## config.mk

```make
export PLATFORM = asap7
export DESIGN_NAME = ctrl_mem_server
export DESIGN_NICKNAME = d
export VERILOG_FILES = /design/src/rtl/ctrl_pkg.sv /design/src/rtl/ctrl_mem_array.sv /design/src/rtl/ctrl_mem_server.sv
export SDC_FILE = /design/constraint.sdc
export NUM_CORES = 1
export LEC_CHECK = 0
export ABC_CLOCK_PERIOD_IN_PS = 540
export BUFFER_PORTS_ARGS = -buffer_cell BUFx2_ASAP7_75t_R
export CORE_MARGIN = 1.5
export CORE_UTILIZATION = 60
export CORNER = WC
export CTS_CLUSTER_SIZE = 20
export DETAILED_ROUTE_END_ITERATION = 16
export PLACE_DENSITY = 0.88
export SLEW_MARGIN = 20
export SYNTH_ARGS = -nofsm -noshare
export SYNTH_HDL_FRONTEND = slang
export SYNTH_SLANG_ARGS = --single-unit
```

## constraint.sdc

```tcl
# times in ps, capacitances in fF
create_clock -name i_clk -period 540 [get_ports i_clk]
set_input_delay 108 -clock i_clk [delete_from_list [all_inputs] [get_ports i_clk]]
set_output_delay 108 -clock i_clk [all_outputs]
set_load 3 [all_outputs]
```

## src/rtl/ctrl_pkg.sv

```systemverilog
// ctrl_pkg: shared controller types, instruction word layout and memory server FSM states.
package ctrl_pkg;
  typedef enum logic [2:0] {ADD, SUB, NEG, AND, OR, NOT, SHR, SHL} opc_t;
  typedef struct packed {
    opc_t       opcode;
    logic [3:0] reg_a;
    logic [3:0] reg_b;
    logic [4:0] cnt;
  } instr_t;
  localparam int OFFSET = 16;
  typedef enum logic [1:0] {ST_IDLE, ST_WAIT, ST_RESP} mem_state_t;
endpackage

```

## src/rtl/ctrl_mem_array.sv

```systemverilog
// ctrl_mem_array: DEPTH x DW single-write-port RAM with registered, enable-gated read.
module ctrl_mem_array #(
  parameter int AW    = 5,
  parameter int DEPTH = 32,
  parameter int DW    = 16
) (
  input  logic          i_clk,
  input  logic          i_rst_n,
  input  logic          i_we,
  input  logic [AW-1:0] i_waddr,
  input  logic [DW-1:0] i_wdata,
  input  logic          i_re,
  input  logic [AW-1:0] i_raddr,
  output logic [DW-1:0] o_rdata
);
  logic [DW-1:0] r_mem [DEPTH];
  always_ff @(posedge i_clk) begin
    if (i_we) r_mem[i_waddr] <= i_wdata;
  end
  // Read register holds between reads; it returns pre-edge contents on a same-edge write.
  always_ff @(posedge i_clk or negedge i_rst_n) begin
    if (!i_rst_n) o_rdata <= '0;
    else if (i_re) o_rdata <= r_mem[i_raddr];
  end
endmodule

```

## src/rtl/ctrl_mem_server.sv

```systemverilog
// ctrl_mem_server: REQ/ACK instruction/result memory with programmable wait states and preload port.
module ctrl_mem_server
  import ctrl_pkg::*;
#(
  parameter int AW      = 5,
  parameter int DEPTH   = 32,
  parameter int DW      = 16,
  parameter int LATENCY = 2
) (
  input  logic          i_clk,
  input  logic          i_rst_n,
  input  logic          i_req,
  input  logic          i_we,
  input  logic [AW-1:0] i_addr,
  input  logic [DW-1:0] i_wdata,
  output logic          o_ack,
  output logic [DW-1:0] o_rdata,
  output logic          o_err,
  output logic          o_busy,
  input  logic          i_ld_en,
  input  logic [AW-1:0] i_ld_addr,
  input  logic [DW-1:0] i_ld_data
);
  localparam logic [3:0] LAT_LAST = 4'(LATENCY);
  mem_state_t    r_state, w_next;
  logic [3:0]    r_cnt;
  logic          r_we, r_zero, r_ack, r_err, r_busy;
  logic [AW-1:0] r_addr;
  logic [DW-1:0] r_wdata, w_arr_rdata, w_arr_wdata;
  logic [AW-1:0] w_arr_waddr;
  logic          w_cap, w_commit, w_oor, w_ld_ok, w_arr_we, w_rd;
  // The edge leaving RESP samples REQ like IDLE so back-to-back requests lose no cycle.
  always_comb begin
    w_cap       = (r_state == ST_IDLE || r_state == ST_RESP) && i_req;
    w_commit    = (r_state == ST_WAIT) && (r_cnt == LAT_LAST);
    w_next      = w_commit ? ST_RESP : (w_cap || r_state == ST_WAIT) ? ST_WAIT : ST_IDLE;
    w_oor       = 32'(r_addr) >= 32'(DEPTH);
    w_ld_ok     = i_ld_en && (32'(i_ld_addr) < 32'(DEPTH));
    w_arr_we    = w_ld_ok || (w_commit && r_we && !w_oor);
    w_arr_waddr = w_ld_ok ? i_ld_addr : r_addr;
    w_arr_wdata = w_ld_ok ? i_ld_data : r_wdata;
    w_rd        = w_commit && !r_we && !w_oor;
  end
  always_ff @(posedge i_clk or negedge i_rst_n) begin
    if (!i_rst_n) r_state <= ST_IDLE;
    else r_state <= w_next;
  end
  always_ff @(posedge i_clk or negedge i_rst_n) begin
    if (!i_rst_n) begin
      r_cnt   <= '0;
      r_we    <= 1'b0;
      r_addr  <= '0;
      r_wdata <= '0;
      r_zero  <= 1'b0;
      r_ack   <= 1'b0;
      r_err   <= 1'b0;
      r_busy  <= 1'b0;
    end else begin
      r_cnt  <= w_cap ? 4'd0 : (r_state == ST_WAIT) ? r_cnt + 4'd1 : r_cnt;
      r_ack  <= w_commit;
      r_err  <= w_commit && w_oor;
      r_busy <= w_next != ST_IDLE;
      if (w_cap) begin
        r_we    <= i_we;
        r_addr  <= i_addr;
        r_wdata <= i_wdata;
      end
      if (w_commit && !r_we) r_zero <= w_oor;
    end
  end
  ctrl_mem_array #(.AW(AW), .DEPTH(DEPTH), .DW(DW)) u_array (
    .i_clk   (i_clk),
    .i_rst_n (i_rst_n),
    .i_we    (w_arr_we),
    .i_waddr (w_arr_waddr),
    .i_wdata (w_arr_wdata),
    .i_re    (w_rd),
    .i_raddr (r_addr),
    .o_rdata (w_arr_rdata)
  );
  assign o_ack   = r_ack;
  assign o_err   = r_err;
  assign o_busy  = r_busy;
  assign o_rdata = r_zero ? '0 : w_arr_rdata;
endmodule
```

## asap7_excerpts/config.mk

```make
# From asap7/config.mk (excerpt)
# A value set with ?= is a default, which the design's own settings replace.
export DONT_USE_CELLS          = *x1p*_ASAP7* *xp*_ASAP7*
export DONT_USE_CELLS          += SDF* ICG*
export IO_PLACER_H             ?= M4
export IO_PLACER_V             ?= M5
export PLACE_DENSITY ?= 0.60
export MIN_ROUTING_LAYER       ?= M2
export MIN_CLK_ROUTING_LAYER   ?= M4
export MAX_ROUTING_LAYER       ?= M7
```

## asap7_excerpts/tech.lef

```lef
# From asap7/lef/asap7_tech_1x_201209.lef (excerpt)
LAYER M1
  TYPE ROUTING ;
  DIRECTION VERTICAL ;
  PITCH 0.036 ;
  WIDTH 0.018 ;
END M1
LAYER M2
  TYPE ROUTING ;
  DIRECTION HORIZONTAL ;
  WIDTH 0.018 ;
  PITCH 0.045 0.036 ;
END M2
LAYER M3
  TYPE ROUTING ;
  DIRECTION VERTICAL ;
  PITCH 0.036 ;
  WIDTH 0.018 ;
END M3
LAYER M4
  TYPE ROUTING ;
  DIRECTION HORIZONTAL ;
  PITCH 0.048 ;
  WIDTH 0.024 ;
END M4
LAYER M5
  TYPE ROUTING ;
  DIRECTION VERTICAL ;
  PITCH 0.048 ;
  WIDTH 0.024 ;
END M5
LAYER M6
  TYPE ROUTING ;
  DIRECTION HORIZONTAL ;
  PITCH 0.064 ;
  WIDTH 0.032 ;
END M6
LAYER M7
  TYPE ROUTING ;
  DIRECTION VERTICAL ;
  PITCH 0.064 ;
  WIDTH 0.032 ;
  TYPE ROUTING ;
  DIRECTION VERTICAL ;
END M7
# From asap7/lef/asap7sc7p5t_28_R_1x_220121a.lef (excerpt)
SITE asap7sc7p5t
  CLASS CORE ;
  SIZE 0.054 BY 0.270 ;
END asap7sc7p5t
```

## asap7_excerpts/setRC.tcl

```tcl
# From asap7/setRC.tcl (excerpt)
# kohm/um and fF/um, for estimates until the routed wires are extracted.
set_layer_rc -layer M2 -resistance 4.62311E-02 -capacitance 1.84542E-01
set_layer_rc -layer M3 -resistance 3.63251E-02 -capacitance 1.53955E-01
set_layer_rc -layer M4 -resistance 2.03083E-02 -capacitance 1.89434E-01
set_layer_rc -layer M5 -resistance 1.93005E-02 -capacitance 1.71593E-01
set_layer_rc -layer M6 -resistance 1.18619E-02 -capacitance 1.76146E-01
set_layer_rc -layer M7 -resistance 1.25311E-02 -capacitance 1.47030E-01
set_wire_rc -signal -resistance 3.23151E-02 -capacitance 1.73323E-01
set_wire_rc -clock -resistance 5.13971E-02 -capacitance 1.44549E-01
```

## asap7_excerpts/cells.lib

```liberty
/* An excerpt, not the whole library; the values are those that the flow read. It holds, for a
   selection of cell families, the type with the most instances after synthesis (run 1). Some cells
   of the worst setup path after synthesis (run 1) are included. Delay tables are given for some
   arcs of that path. The other tables are samples, cut to their first index points. All files have
   the units and conditions of the first. Everything else is left out. */
/* asap7/lib/NLDM/asap7sc7p5t_INVBUF_RVT_SS_nldm_220122.lib.gz */
library (asap7sc7p5t_INVBUF_RVT_SS_nldm_211120) {
  delay_model : table_lookup;
  capacitive_load_unit (1,ff);
  leakage_power_unit : "1pW";
  time_unit : "1ps";
  voltage_unit : "1V";
  nom_temperature : 100;
  nom_voltage : 0.63;
  operating_conditions (PVT_0P63V_100C) {
    process : 1;
    temperature : 100;
    voltage : 0.63;
  }
  cell (INVx1_ASAP7_75t_R) {
    area : 0.04374;
    leakage_power () {
      value : 707.158;
    }
    pin (Y) {
      direction : output;
      function : "!A";
    }
    pin (A) {
      direction : input;
      capacitance : 0.578766;
    }
  }
}
/* asap7/lib/NLDM/asap7sc7p5t_OA_RVT_SS_nldm_211120.lib.gz */
library (asap7sc7p5t_OA_RVT_SS_nldm_211120) {
  cell (OA21x2_ASAP7_75t_R) {
    area : 0.10206;
    leakage_power () {
      value : 2495.68;
    }
    pin (Y) {
      direction : output;
      function : "(A1 * B) + (A2 * B)";
    }
    pin (A1) {
      direction : input;
      capacitance : 0.513005;
    }
    pin (A2) {
      direction : input;
      capacitance : 0.542924;
    }
    pin (B) {
      direction : input;
      capacitance : 0.531608;
    }
  }
}
/* asap7/lib/NLDM/asap7sc7p5t_SEQ_RVT_SS_nldm_220123.lib */
library (asap7sc7p5t_SEQ_RVT_SS_nldm_220123) {
  power_lut_template (passive_power_template_7x1) {
    variable_1 : input_transition_time;
  }
  cell (DFFHQNx1_ASAP7_75t_R) {
    area : 0.2916;
    leakage_power () {
      value : 3148.24;
    }
    pin (QN) {
      direction : output;
      function : "IQN";
    }
    pin (CLK) {
      direction : input;
      capacitance : 0.446638;
      internal_power () {
        when : "(!D * !QN)";
        fall_power (passive_power_template_7x1) {
          index_1 ("5, 10, 20");
          values ( \
            "0.451302, 0.449199, 0.445102" \
          );
        }
      }
    }
    pin (D) {
      direction : input;
      capacitance : 0.524726;
    }
    ff (IQN,IQNN) {
      clocked_on : "CLK";
      next_state : "!D";
    }
  }
}
/* asap7/lib/NLDM/asap7sc7p5t_SIMPLE_RVT_SS_nldm_211120.lib.gz */
library (asap7sc7p5t_SIMPLE_RVT_SS_nldm_211120) {
  lu_table_template (delay_template_7x7_x1) {
    variable_1 : input_net_transition;
    variable_2 : total_output_net_capacitance;
  }
  cell (AND4x1_ASAP7_75t_R) {
    area : 0.10206;
    pin (Y) {
      direction : output;
      function : "(A * B * C * D)";
      timing () {
        related_pin : "C";
        timing_sense : positive_unate;
        timing_type : combinational;
        cell_rise (delay_template_7x7_x1) {
          index_1 ("5, 10, 20, 40, 80, 160, 320");
          index_2 ("0.72, 1.44, 2.88, 5.76, 11.52, 23.04, 46.08");
          values ( \
            "42.6925, 49.1964, 60.2025, 79.7712, 117.068, 190.849, 338.085", \
            "43.8731, 50.4085, 61.403, 80.9783, 118.27, 192.053, 339.292", \
            "45.9436, 52.4657, 63.4462, 83.0144, 120.322, 194.108, 341.348", \
            "49.8562, 56.3401, 67.2773, 86.8373, 124.142, 197.926, 345.17", \
            "56.5809, 63.245, 74.4758, 94.2059, 131.554, 205.337, 352.605", \
            "67.1989, 74.1178, 85.4863, 105.533, 143.366, 217.299, 364.518", \
            "83.2477, 90.7272, 102.639, 123.149, 161.103, 235.43, 382.97" \
          );
        }
      }
    }
    pin (A) {
      direction : input;
      capacitance : 0.553061;
    }
    pin (B) {
      direction : input;
      capacitance : 0.510941;
    }
    pin (C) {
      direction : input;
      capacitance : 0.507309;
    }
    pin (D) {
      direction : input;
      capacitance : 0.526481;
    }
  }
  cell (NAND2x1_ASAP7_75t_R) {
    area : 0.08748;
    leakage_power () {
      value : 1019.9;
    }
    pin (Y) {
      direction : output;
      function : "(!A) + (!B)";
    }
    pin (A) {
      direction : input;
      capacitance : 0.924899;
    }
    pin (B) {
      direction : input;
      capacitance : 0.924444;
    }
  }
  cell (OR3x2_ASAP7_75t_R) {
    area : 0.10206;
    pin (Y) {
      direction : output;
      function : "(A) + (B) + (C)";
      timing () {
        related_pin : "B";
        timing_sense : positive_unate;
        timing_type : combinational;
        cell_fall (delay_template_7x7_x1) {
          index_1 ("5, 10, 20, 40, 80, 160, 320");
          index_2 ("1.44, 2.88, 5.76, 11.52, 23.04, 46.08, 92.16");
          values ( \
            "53.0482, 59.4776, 69.5902, 86.3075, 115.956, 172.441, 284.269", \
            "54.2085, 60.6443, 70.8059, 87.5164, 117.149, 173.641, 285.449", \
            "56.3525, 62.7735, 72.9268, 89.6655, 119.319, 175.796, 287.619", \
            "60.5827, 67.0084, 77.1663, 93.875, 123.548, 180.038, 291.874", \
            "69.3493, 75.8327, 86.0612, 102.807, 132.52, 188.962, 300.766", \
            "82.1987, 88.9411, 99.6555, 116.986, 147.181, 203.794, 315.565", \
            "101.78, 109.084, 120.343, 138.316, 168.9, 226.076, 338.085" \
          );
        }
      }
    }
    pin (A) {
      direction : input;
      capacitance : 0.54974;
    }
    pin (B) {
      direction : input;
      capacitance : 0.50876;
    }
    pin (C) {
      direction : input;
      capacitance : 0.538296;
    }
  }
}
```

After elaboration in Yosys (flattened, before gate mapping)
Memories as Yosys holds them, arrays and structs flattened. A register that Yosys moved wholly into a read port is not among the register bits.
Index checks and enable logic that the tools add are counted.
{"block": "totals", "reg_bits": 30, "latch_bits": 0, "mem_bits_rw": 512, "rom_bits": 0, "output_inout_bits": 19, "elab_cells": 32, "mem_count": 1}
{"block": "op_classes", "addsub": 1, "multipliers": 0, "div_mod_pow": 0, "n_lt_le_gt_ge": 0, "n_eq_ne": 3, "n_shift": 0, "muxes": 8, "bitwise_logic": 0, "n_reduce_logical": 12}
{"name": "u_array.r_mem", "depth": 32, "word_bits": 16, "rd": 1, "rd_clocked_by_memory_dff": 1, "write_ports": 1, "line": "ctrl_mem_array.sv:16", "text": "logic [DW-1:0] r_mem [DEPTH];"}
{"cell": "$mux 16", "n": 1}
{"cell": "$mux 4", "n": 2}
{"cell": "$mux 5", "n": 1}
{"cell": "$add 4x1->4 const B", "n": 1}
{"cell": "$eq 4x2->1 const B", "n": 1}
{"cell": "$logic_and 1x1->1", "n": 4}
{"cell": "$reduce_bool 2->1", "n": 2}
{"cell": "$logic_or 1x1->1", "n": 3}
{"cell": "$mux 1", "n": 3}
{"cell": "$eq 2x1->1 const B", "n": 1}
{"cell": "$eq 2x2->1 const B", "n": 1}
{"cell": "$logic_not 1->1", "n": 2}
{"cell": "$logic_not 2->1", "n": 1}
{"cell": "$mux 2", "n": 1}

Depth between registers and ports, before layout
Gate-level depths: netlist (run 1).
{"block": "logic_depth", "depth_word": 7, "ltp_mapped": 9, "ltp_nobuf": 6}

Hierarchy
From an unflattened synthesis (run 1), not the netlist that was laid out.
{"block": "unflattened", "hier_cells": 2874, "area_unflattened_um2": 369.705}
{"mod": "ctrl_mem_array", "n_inst": 1, "cells_per_inst": 2705, "area_each_um2": 346.406, "seq_area_each_um2": 155.364}
{"mod": "ctrl_mem_server", "n_inst": 1, "cells_per_inst": 169, "area_each_um2": 23.299, "seq_area_each_um2": 10.993}

Worst setup path before layout (run 1)
Ideal clock, no wire load.
{"block": "synth_timing", "kind": "register to register", "start": "register r_state[0]", "end": "memory u_array.r_mem[13][10]", "setup_time_ps": 28.3, "arrival_time_ps": 433.5, "t_required_ps": 511.7, "path_slack_ps": 78.2, "path_stages_with_launch": 9, "path_buffers": 2, "period_less_slack_ps": 461.8, "cell_sequence": "DFFASRHQNx1 NOR2x1 AND4x1 OAI21x1 BUFx6f OR3x2 BUFx6f NAND2x1 OA21x2"}
{"block": "synth_between", "elab_chain_cells": 6}
{"item": "start: declaration", "line": "ctrl_mem_server.sv:25", "text": "mem_state_t r_state, w_next;"}
{"item": "start signal: assignment", "line": "ctrl_mem_server.sv:46", "text": "else r_state <= w_next;"}
{"item": "$eq 2x1->1", "line": "ctrl_mem_server.sv:35", "text": "w_commit = (r_state == ST_WAIT) && (r_cnt == LAT_LAST);"}
{"item": "$logic_and 1x1->1", "line": "ctrl_mem_server.sv:35"}
{"item": "$logic_and 1x1->1", "line": "ctrl_mem_server.sv:39", "text": "w_arr_we = w_ld_ok || (w_commit && r_we && !w_oor);"}
{"item": "$logic_or 1x1->1", "line": "ctrl_mem_server.sv:39"}
{"item": "$mux 1", "line": "ctrl_mem_array.sv:18", "text": "if (i_we) r_mem[i_waddr] <= i_wdata;"}
{"item": "$mux 1 (implied by the code)", "line": "ctrl_mem_array.sv:18"}
{"item": "end: declaration", "line": "ctrl_mem_array.sv:16"}
Every way passes these cells.

Use of the excerpt's cells after synthesis (run 1)
{"cell": "NAND2x1", "n": 905, "total_area_um2": 79.169}
{"cell": "OA21x2", "n": 530, "total_area_um2": 54.092}
{"cell": "DFFHQNx1", "n": 512, "total_area_um2": 149.299}
{"cell": "INVx1", "n": 156, "total_area_um2": 6.823}
{"cell": "AND4x1", "n": 17, "total_area_um2": 1.735}
{"cell": "OR3x2", "n": 15, "total_area_um2": 1.531}
{"cell": "types not in the excerpt (23)", "n": 725, "total_area_um2": 84.579}
{"cell": "total", "n": 2860, "total_area_um2": 377.228}

Worst setup path after synthesis (run 1), arc by arc
Ideal clock, no wire load.
{"block": "synth_path_start", "kind": "register to register", "launch_clock_arrival_ps": 0.0}
{"cell": "DFFASRHQNx1", "arc": "CLK to QN", "edges": "rise to fall", "input_slew_ps": 0.0, "load_fF": 3.52, "arc_delay_ps": 106.6, "out_arrival_ps": 106.6}
{"cell": "NOR2x1", "arc": "A to Y", "edges": "fall to rise", "input_slew_ps": 66.1, "load_fF": 1.45, "arc_delay_ps": 31.9, "out_arrival_ps": 138.6}
{"cell": "AND4x1", "arc": "C to Y", "edges": "rise to rise", "input_slew_ps": 38.8, "load_fF": 1.75, "arc_delay_ps": 58.4, "out_arrival_ps": 197.0}
{"cell": "OAI21x1", "arc": "A2 to Y", "edges": "rise to fall", "input_slew_ps": 37.2, "load_fF": 4.18, "arc_delay_ps": 34.8, "out_arrival_ps": 231.8}
{"cell": "BUFx6f", "arc": "A to Y", "edges": "fall to fall", "input_slew_ps": 48.3, "load_fF": 5.09, "arc_delay_ps": 40.4, "out_arrival_ps": 272.3}
{"cell": "OR3x2", "arc": "B to Y", "edges": "fall to fall", "input_slew_ps": 17.0, "load_fF": 4.67, "arc_delay_ps": 68.5, "out_arrival_ps": 340.7}
{"cell": "BUFx6f", "arc": "A to Y", "edges": "fall to fall", "input_slew_ps": 40.1, "load_fF": 9.24, "arc_delay_ps": 42.5, "out_arrival_ps": 383.3}
{"cell": "NAND2x1", "arc": "B to Y", "edges": "fall to rise", "input_slew_ps": 23.2, "load_fF": 0.53, "arc_delay_ps": 17.1, "out_arrival_ps": 400.4}
{"cell": "OA21x2", "arc": "B to Y", "edges": "rise to rise", "input_slew_ps": 26.3, "load_fF": 0.52, "arc_delay_ps": 33.1, "out_arrival_ps": 433.5}
{"block": "synth_capture", "arrival_time_ps": 433.5, "t_required_ps": 511.7, "path_slack_ps": 78.2}

==> results_dict.tcl, run 1 <==
set metrics [dict create \
    diodes 0 \
    critPathBufInv 2 \
    coreArea_um2 622.4 \
    fmax_mhz 1848 \
    async_reset_ff_share_pct 8.079 \
    ant_nets 0 \
    fin_worst_skew_ps 18.31 \
    drt-m2-wl_um 2782 \
    cp_slowest_cell "DFFASRHQNx1" \
    die-area_um2 788.1 \
    fp-row-count 92 \
    seqPwrFrac_pct 44.4 \
    placed_area_um2 383.5 \
    crit_fanout 49 \
    root_buffer "BUFx8" \
    grt_pass1_wl_um 12460 \
    grt_usage_pct 12.05 \
    yosysUniqueCellTypes 29 \
    multi_input_area_um2 182.0 \
    rsz0062_at_grt "no" \
    first_global_vias 23090 \
    synthTopCellsByCount "NAND2x1 (905), OA21x2 (530), DFFHQNx1 (512)" \
    drive_gt1_share_pct 35.84 \
    grt_start_max_net_pins 50 \
    clk_path_buf_depth 3 \
    wl_m4_um 1100 \
    viasPerCell 8.251 \
    switching_share_pct 33.42 \
    fin_ws_ps -1.066 \
    irDropWorstVdd_v 0.004786 \
    place.gp.congestion 0.5893 \
    syn2layout_area_growth_pct 5.141 \
    syn-cell-area_um2 377.2 \
    seqCellArea_um2 166.4 \
    synthCells 2860 \
    startpoint_type "flip-flop" \
    fin_crit_sh_pct 100.2 \
    vias 25640 \
    worstMarginPinSlew_ps 184.4 \
    crit_chain "BUFx6f, BUFx10, AND2x4, AO33x2, OR4x1, AND4x1, OA21x2" \
    fin_util_pct 63.73 \
    slew_viol_final 0 \
    wl_m3_um 4047 \
    slew_headroom_pct 42.38 \
    p_leak_nw 4514 \
    dpl.hpwl_um 5479 \
    fillCellCount 2779 \
    worstSetupPathType "flip-flop to flip-flop" \
    synth.most_common_cell "NAND2x1" \
    drc 0 \
    worstPathArrival_ps 673 \
    finalHoldViolCount 0 \
    cts_max_level 1 \
    die_x_um 28.07 \
    cts_tree "built" \
    path_delay_family "simple AND/OR/NAND/NOR gates" \
    yosys.area.top_type "DFFHQNx1" \
    crit_path_end_kind "flip-flop" \
    max_stage_delay_ps 110 \
    finalPower_w 0.004850 \
    drt_first_iter_violations 791 \
    synth_top_area_share_pct 39.58 \
    finalSetupViolations 1 \
    cp_data_required_time_ps 672 \
    wl_per_cell_um 2.637 \
    period_minus_slack_ps 541.1 \
    p_int_w 0.003225 \
    synth_ff_type "DFFHQNx1" \
    design_area_um2 396.6 \
    io_buffers 64 \
    drv_cap 0 \
    cts-buffers-inserted 31 \
    failed_checks "setup timing" \
    worst_hold_slack_ps 12.73 \
    clockPowerShare_pct 12.9 \
    synth.yosys.seq_area_share_pct 44.10 \
    holdCritPathClass "input pin to flip-flop" \
    nets 2962 \
    fp.dieH_um 28.07 \
    status "finished, violations left" \
    start_util_pct 60.61 \
    routed_wl_um 8197 \
    power_density_nw_per_um2 12230 \
    yosysWarningCount 1 \
    grt_overflow 0 \
    clkTransAtPathRegs_ps 24 \
    p_comb_share_pct 42.7 \
    synthTopCellsByArea "DFFHQNx1 (40%), NAND2x1 (21%), OA21x2 (14%)" \
    clock-sinks 557 \
    drt_first_pass_iters 4 \
    io_pins 66 \
    clk_latency_ps 152 \
    synth_area_per_cell_um2 0.1319 \
    p_sw_w 0.001621 \
    synth.ff_latch_count 557 \
]
flip-flops by register name, summed over array words and instances (netlist names), 4 cells and up:
signal	count
r_wdata	16
u_array.o_rdata	16
r_cnt	4
u_array.r_mem	512
r_addr	5
path summary, 6_finish.rpt:
path / start / to / slack, ps / depth (start not counted)
setup / recovery: r_addr[0] / u_array.o_rdata[1] / -1 / 7
hold / removal: i_req / r_cnt[2] / 13 / 4
setup reg to reg: r_addr[0] / u_array.o_rdata[1] / -1 / 7
hold reg to reg: u_array.r_mem[7][8] / u_array.r_mem[7][8] / 97 / 2
max in group asynchronous: i_rst_n / u_array.o_rdata[4] / 464 / 3
min in group asynchronous: i_rst_n / u_array.o_rdata[1] / 14 / 3
placed cells by master (no fill, tap or decap), types with 15 or more instances in the layout:
master / n
NOR2x1: 43
OR4x1: 64
TIEHIx1: 45
AND4x1: 17
BUFx3: 26
NAND2x1: 905
OR3x1: 16
INVx1: 157
BUFx6f: 65
OA211x2: 128
DFFHQNx1: 512
OR3x2: 15
DFFASRHQNx1: 45
BUFx16f: 28
AO33x2: 64
BUFx2: 139
OA21x2: 530
AO21x1: 57
power groups by stage:
stage | combinational (W) | clock [W] | sequential [W]
after floorplan | 0.00177 | 0 | 0.00214
after global placement | 0.00200 | 0 | 0.00217
after detailed placement | 0.00203 | 0 | 0.00218
after CTS | 0.00205 | 0.000621 | 0.00215
after global routing | 0.00215 | 0.000649 | 0.00218
final | 0.00207 | 0.000624 | 0.00215
worst reg2reg max path, stage delays in order (launching register included):
cell and delay, ps:
DFFASRHQNx1 110, BUFx6f 50, BUFx10 57, AND2x4 90
AO33x2 58, OR4x1 71, AND4x1 44, OA21x2 44
area by class of cell:
| type | count | area share [%] |
|---|---|---|
| multi-input combinational | 1883 | 45.89 |
| inverter | 160 | 1.845 |
| clock buffer | 40 | 2.562 |
| timing repair buffer | 236 | 5.852 |
| tie | 46 | 0.5073 |
| tap | 184 | 1.353 |
| clock inverter | 2 | 0.04779 |
| sequential | 557 | 41.94 |
what timing repair did:
action                                  4_1_cts  5_1_grt
endpoints found under the hold margin        39        0
hold buffers                                 25        0
gates resized for setup                       0       11
setup buffers                                 1        1
endpoints found under the setup margin        3       20
logic make-up (layout without fill, tap and decap cells):
family	Yosys count	count (layout)	share of synthesized area (%)
XOR/XNOR	2	2	0.08503
flip-flops	557	557	44.10
other	2	46	0.02319
AND/OR/NAND/NOR	1088	1088	25.61
buffers and inverters	418	438	7.691
AO/OA/AOI/OAI	793	793	22.49
routing by layer:
| layer | share of wire (%) | track usage, % | up-vias |
|---|---|---|---|
| M3 | 49 | 25.00 | 1882 |
| M4 | 13 | 2.134 | 189 |
| M1 | - | - | 9548 |
| M2 | 34 | 28.93 | 14020 |
| M7 | 0 | 0 | - |
| M5 | 3.3 | 2.501 | 2 |
| M6 | 0 | 0 | 0 |
metrics by stage:
step | worst slack (ps) | setup TNS (ps) | std cells
floorplan | 78.17 | 0 | 2904
finish | -1.066 | -1.066 | 3108
CTS | 0.7069 | 0 | 3107
global placement | 8.529 | 0 | 3039
detailed placement | 4.957 | 0 | 3039
global route | 0.6436 | 0 | 3108
No activity file was read; power rests on OpenSTA's default activity.
==> inputs of run 2 (changes only) <==
--- a/config.mk
+++ b/config.mk
@@ -8,11 +8,11 @@
 export ABC_CLOCK_PERIOD_IN_PS = 540
 export BUFFER_PORTS_ARGS = -buffer_cell BUFx2_ASAP7_75t_R
 export CORE_MARGIN = 1.5
-export CORE_UTILIZATION = 60
+export CORE_UTILIZATION = 55
 export CORNER = WC
 export CTS_CLUSTER_SIZE = 20
 export DETAILED_ROUTE_END_ITERATION = 16
-export PLACE_DENSITY = 0.88
+export PLACE_DENSITY = 0.83
 export SLEW_MARGIN = 20
 export SYNTH_ARGS = -nofsm -noshare
 export SYNTH_HDL_FRONTEND = slang
==> run 2 against run 1 <==
Net effect:
- cell area rose by 0.66%
- setup slack improved by 5.7 ps
- non-clock buffer count fell by 5
- critical path depth rose by 1
- global-route usage fell by 0.89 points
- register-to-register slack improved by 6 ps
- first-iteration DRC count fell by 17%
- sequential cell count did not move
- the run now ends clean
- critical path type unchanged
==> results_dict.tcl, run 2 (synthesis gave the netlist of run 1 again) <==
set metrics [dict create \
    routed_wl_um 8201 \
    rr_endpoint "u_array.o_rdata[14]" \
    largest_reg_flops 512 \
    start_util_pct 55.68 \
    drc 0 \
    cts_tree "built" \
    slew_headroom_pct 31.53 \
    irDropWorstVdd_v 0.005488 \
    die-area_um2 852.0 \
    worstSetupPathType "flip-flop to flip-flop" \
    diodes 0 \
    layout_common_cells "NAND2x1 (904), OA21x2 (530), DFFHQNx1 (512), INVx1 (156), BUFx2 (133)" \
    power_density_nw_per_um2 12240 \
    root_buffer "BUFx8" \
    pre_cts_ws_ps 9.594 \
    worst_hold_slack_ps 4.107 \
    clock-sinks 557 \
    period_minus_slack_ps 535.4 \
    io_buffers 64 \
    worstMarginPinSlew_ps 219.1 \
    wl_per_cell_um 2.588 \
    p_leak_nw 4545 \
    first_global_vias 22860 \
    crit_path_end_kind "flip-flop" \
    drv_cap 0 \
    ant_nets 0 \
    viasPerCell 8.094 \
    cp_data_required_time_ps 634 \
    rsz0062_at_grt "no" \
    layout.cells.non_filler 3169 \
    holdCritPathClass "input pin to flip-flop" \
    grt_overflow 0 \
    drt_first_iter_violations 654 \
    drt_first_pass_iters 4 \
    grt_pass1_wl_um 12390 \
    whs_endpoint "r_addr[0]" \
    regMostFlops "u_array.r_mem" \
    coreArea_um2 677.4 \
    r2r_cells 8 \
    clk_path_buf_depth 3 \
    place_inst 3108 \
    drive_gt1_share_pct 36.00 \
    fin_crit_sh_pct 99.15 \
    grt_start_max_net_pins 71 \
    grt_usage_pct 11.16 \
    clk_latency_ps 134 \
    drt-m2-wl_um 2868 \
    slew_viol_final 0 \
    placed_area_um2 386.3 \
    syn2layout_area_growth_pct 5.833 \
    cts_max_level 2 \
    rrSetupSlack_ps 5 \
    fmax_mhz 1868 \
    worstPathArrival_ps 630 \
    die_x_um 29.19 \
    cts-buffers-inserted 34 \
    fp.dieH_um 29.19 \
    nets 2960 \
    hold-path-cell-count 2 \
    finalSetupViolations 0 \
    hold_start "i_addr[0]" \
    status "completed" \
    wl_m3_um 4063 \
    fin_ws_ps 4.598 \
    reg.largest.list "u_array.r_mem: 512 flops, r_wdata: 16 flops, u_array.o_rdata: 16 flops" \
    fp-row-count 96 \
    place.gp.congestion 0.5940 \
    fin_worst_skew_ps 15.47 \
    wl_m4_um 1057 \
    finalHoldViolCount 0 \
    clkTransAtPathRegs_ps 24 \
    startpoint_type "flip-flop" \
    setup_tns_ps 0 \
    crit_fanout 34 \
    vias 25650 \
    r2r-start "r_addr[1]" \
    layout_commonest_cell "NAND2x1" \
    io_pins 66 \
    design_area_um2 399.2 \
    dpl.hpwl_um 5505 \
]
[run 2: worst max path at each step]
stage | startpoint | to | slack [ps] | cells after the start
after detailed placement | r_addr[0] | u_array.o_rdata[12] | 10 | 7
after CTS | r_addr[2] | u_array.o_rdata[14] | 2 | 7
after floorplan | r_state[0] | u_array.r_mem[13][10] | 78 | 8
final | r_addr[1] | u_array.o_rdata[14] | 5 | 8
after global placement | r_addr[0] | u_array.o_rdata[12] | 11 | 7
after global routing | r_addr[0] | u_array.o_rdata[7] | 0.2 | 8
[run 2: cell type report]
| cell class | instances | area (um2) |
|---|---|---|
| inverter | 160 | 7.115 |
| fill | 3110 | 278.2 |
| clock inverter | 4 | 0.4374 |
| clock buffer | 47 | 11.46 |
| timing repair buffer | 231 | 22.92 |
| tap | 241 | 7.028 |
| tie | 46 | 2.012 |
| sequential | 557 | 166.4 |
| multi-input combinational | 1883 | 181.9 |
[run 2: per-stage QoR]
stage / util, % / total power, W
final: 58.93 / 0.004886
after global placement: 57.02 / 0.004173
after CTS: 58.80 / 0.004864
after detailed placement: 57.02 / 0.004208
after global routing: 58.93 / 0.005016
after floorplan: - / 0.003908
[run 2: power breakdown]
group | switching [W] | internal (W) | leakage (nW)
Clock | 0.000326 | 0.000346 | 250
Sequential | 0.000358 | 0.00179 | 1800
Combinational | 0.000939 | 0.00112 | 2500
Total | 0.00162 | 0.00326 | 4550
[run 2: worst max-delay path: stages, from the launching register on]
cell         delay [ps]
DFFASRHQNx1          86
BUFx3                49
INVx2                18
AND2x2               32
BUFx4                76
AO33x2               76
OR4x1                35
AND4x1               61
OA21x2               39
[run 2: layer usage]
layer / up-vias / part of all wire [%] / GRT usage [%]
M1: 9550 / - / -
M5: 0 / 2.6 / 2.122
M7: - / 0 / 0
M4: 178 / 13 / 1.716
M3: 1812 / 50 / 23.30
M2: 14110 / 35 / 27.00
M6: 0 / 0 / 0
[run 2: timing repair]
action	4_1_cts	5_1_grt
setup buffers	0	3
hold buffers	2	5
setup endpoints to repair	0	56
hold endpoints to repair	8	5
gates resized for setup	0	5
==> inputs of run 3 (changes only) <==
--- a/config.mk
+++ b/config.mk
@@ -13,6 +13,7 @@
 export CTS_CLUSTER_SIZE = 20
 export DETAILED_ROUTE_END_ITERATION = 16
 export PLACE_DENSITY = 0.83
+export SETUP_SLACK_MARGIN = 40.0
 export SLEW_MARGIN = 20
 export SYNTH_ARGS = -nofsm -noshare
 export SYNTH_HDL_FRONTEND = slang
==> run 3 against run 2 <==
Net effect:
- sequential share of layout area is 1.3 points lower
- clock power barely moved
- fmax rose by 4.2%
- sequential cell count stayed put
- global-route usage rose by 0.26 points
- utilization rose by 1.9 points
- critical path depth did not move
- worst hold slack better by 2.0 ps
- non-clock buffer count is 37 higher
- clock skew down 2.3 ps
- combinational power increased by 5%
- critical path type unchanged
- highest routed layer unchanged
==> results_dict.tcl, run 3 (synthesis gave the netlist of run 1 again) <==
set metrics [dict create \
    fillCellCount 3021 \
    coreArea_um2 677.4 \
    drc 0 \
    startpoint_type "flip-flop" \
    viasPerCell 8.173 \
    grt_start_max_net_pins 59 \
    place.gp.congestion 0.5940 \
    place_inst 3108 \
    p_leak_nw 4848 \
    start_util_pct 55.68 \
    fin_util_pct 60.83 \
    die-area_um2 852.0 \
    clock-sinks 557 \
    crit_path_end_kind "flip-flop" \
    worstMarginPinSlew_ps 213.7 \
    worstPathArrival_ps 606 \
    vias 26220 \
    cp_data_required_time_ps 632 \
    regMostFlops "u_array.r_mem" \
    wl_m3_um 4290 \
    layout_common_cells "NAND2x1 (848), OA21x2 (530), DFFHQNx1 (512), INVx1 (156), BUFx2 (133)" \
    first_global_vias 23090 \
    holdCritPathClass "input pin to flip-flop" \
    io_pins 66 \
    worstSetupPathType "flip-flop to flip-flop" \
    wl_m4_um 1265 \
    fp-row-count 96 \
    dpl.hpwl_um 5505 \
    drt-m2-wl_um 2885 \
    multi_input_area_um2 186.1 \
    layout_commonest_cell "NAND2x1" \
    power_density_nw_per_um2 12140 \
    setup_tns_ps 0 \
    grt_usage_pct 11.42 \
    drive_gt1_share_pct 39.00 \
    drv_cap 0 \
    cts_tree "built" \
    ant_nets 0 \
    cts-buffers-inserted 34 \
    grt_overflow 0 \
    crit_chain "BUFx3, BUFx12f, BUFx16f, NAND2x2, OA211x2, OR4x1, AND4x1, OA21x2" \
    slew_viol_final 0 \
    fin_crit_sh_pct 95.15 \
    cp_slowest_cell "DFFASRHQNx1" \
    finalSetupViolations 0 \
    nets 2999 \
    diodes 0 \
    largest_reg_flops 512 \
    wl_per_cell_um 2.694 \
    grt_pass1_wl_um 12640 \
    layout.cells.non_filler 3208 \
    fmax_mhz 1946 \
    rsz0062_at_grt "yes" \
    finalHoldViolCount 0 \
    syn2layout_area_growth_pct 9.245 \
    reg.largest.list "u_array.r_mem: 512 flops, r_wdata: 16 flops, u_array.o_rdata: 16 flops" \
    die_x_um 29.19 \
    irDropWorstVdd_v 0.005507 \
    root_buffer "BUFx8" \
    slew_headroom_pct 33.23 \
    crit_fanout 58 \
    highest_layer "M5" \
    clk_latency_ps 133 \
    max_stage_delay_ps 101 \
    clkTransAtPathRegs_ps 23 \
    fin_worst_skew_ps 13.17 \
    seqCellArea_um2 166.4 \
    fp.dieH_um 29.19 \
    routed_wl_um 8642 \
    period_minus_slack_ps 513.8 \
    drt_first_iter_violations 558 \
    clk_path_buf_depth 3 \
    cts_max_level 2 \
    io_buffers 64 \
    drt_first_pass_iters 4 \
    status "completed" \
    finalPower_w 0.005004 \
]
## run 3: worst paths after layout
| kind | from | end | slack [ps] | cells after the start |
|---|---|---|---|---|
| max | r_addr[0] | u_array.o_rdata[2] | 26 | 8 |
| min | i_addr[0] | r_addr[0] | 6 | 2 |
| max reg2reg | r_addr[0] | u_array.o_rdata[2] | 26 | 8 |
| min reg2reg | u_array.r_mem[31][2] | u_array.r_mem[31][2] | 98 | 2 |
| max in group asynchronous | i_rst_n | r_wdata[6] | 356 | 3 |
| min in group asynchronous | i_rst_n | r_wdata[14] | 27 | 2 |
## run 3: power breakdown
group	switching (W)	leakage, nW	internal, W	total (W)
registers	0.000370	1800	0.00179	0.00216
clock network	0.000327	250	0.000346	0.000673
logic	0.000974	2800	0.00119	0.00217
total	0.00167	4850	0.00333	0.00500
## run 3: timing repair
item | 4_1_cts | 5_1_grt
endpoints found under the setup margin | 371 | 313
pin swaps | 8 | 34
gates resized for setup | 58 | 143
setup buffers | 12 | 10
hold buffers | 2 | 5
hold endpoints to repair | 8 | 5
gates cloned | 8 | 12
## run 3: stage by stage
stage,hold slack (ps),cell area (um2),worst slack (ps)
finish,6.120,412.1,26.19
detailed placement,96.83,386.3,9.594
global placement,97.36,386.3,10.98
CTS,0.5091,402.6,39.39
floorplan,79.75,379.2,78.17
global route,0.03297,412.1,24.75
## run 3: cell type report
type                            instances  share of cell area (%)
Clock buffer                           47                   2.781
Tap cell                              241                   1.705
Timing Repair Buffer                  268                   7.603
Clock inverter                          4                  0.1061
Tie cell                               46                  0.4882
Timing Repair inverter                  2                 0.04953
Inverter                              160                   1.734
Sequential cell                       557                   40.37
Multi-Input combinational cell       1883                   45.17
## run 3: worst max-delay path: cells and delay by family, from the launching register on
family          cells  cell delay (ps)
flops               1              101
simple gates        3              134
buf+inv             3              124
compound gates      2               82
## run 3: layer usage
layer / GRT usage [%] / up-vias
M5: 2.011 / 0
M6: 0 / 0
M4: 1.886 / 185
M2: 27.43 / 14400
M1: - / 9628
M3: 24.03 / 2009
M7: 0 / -
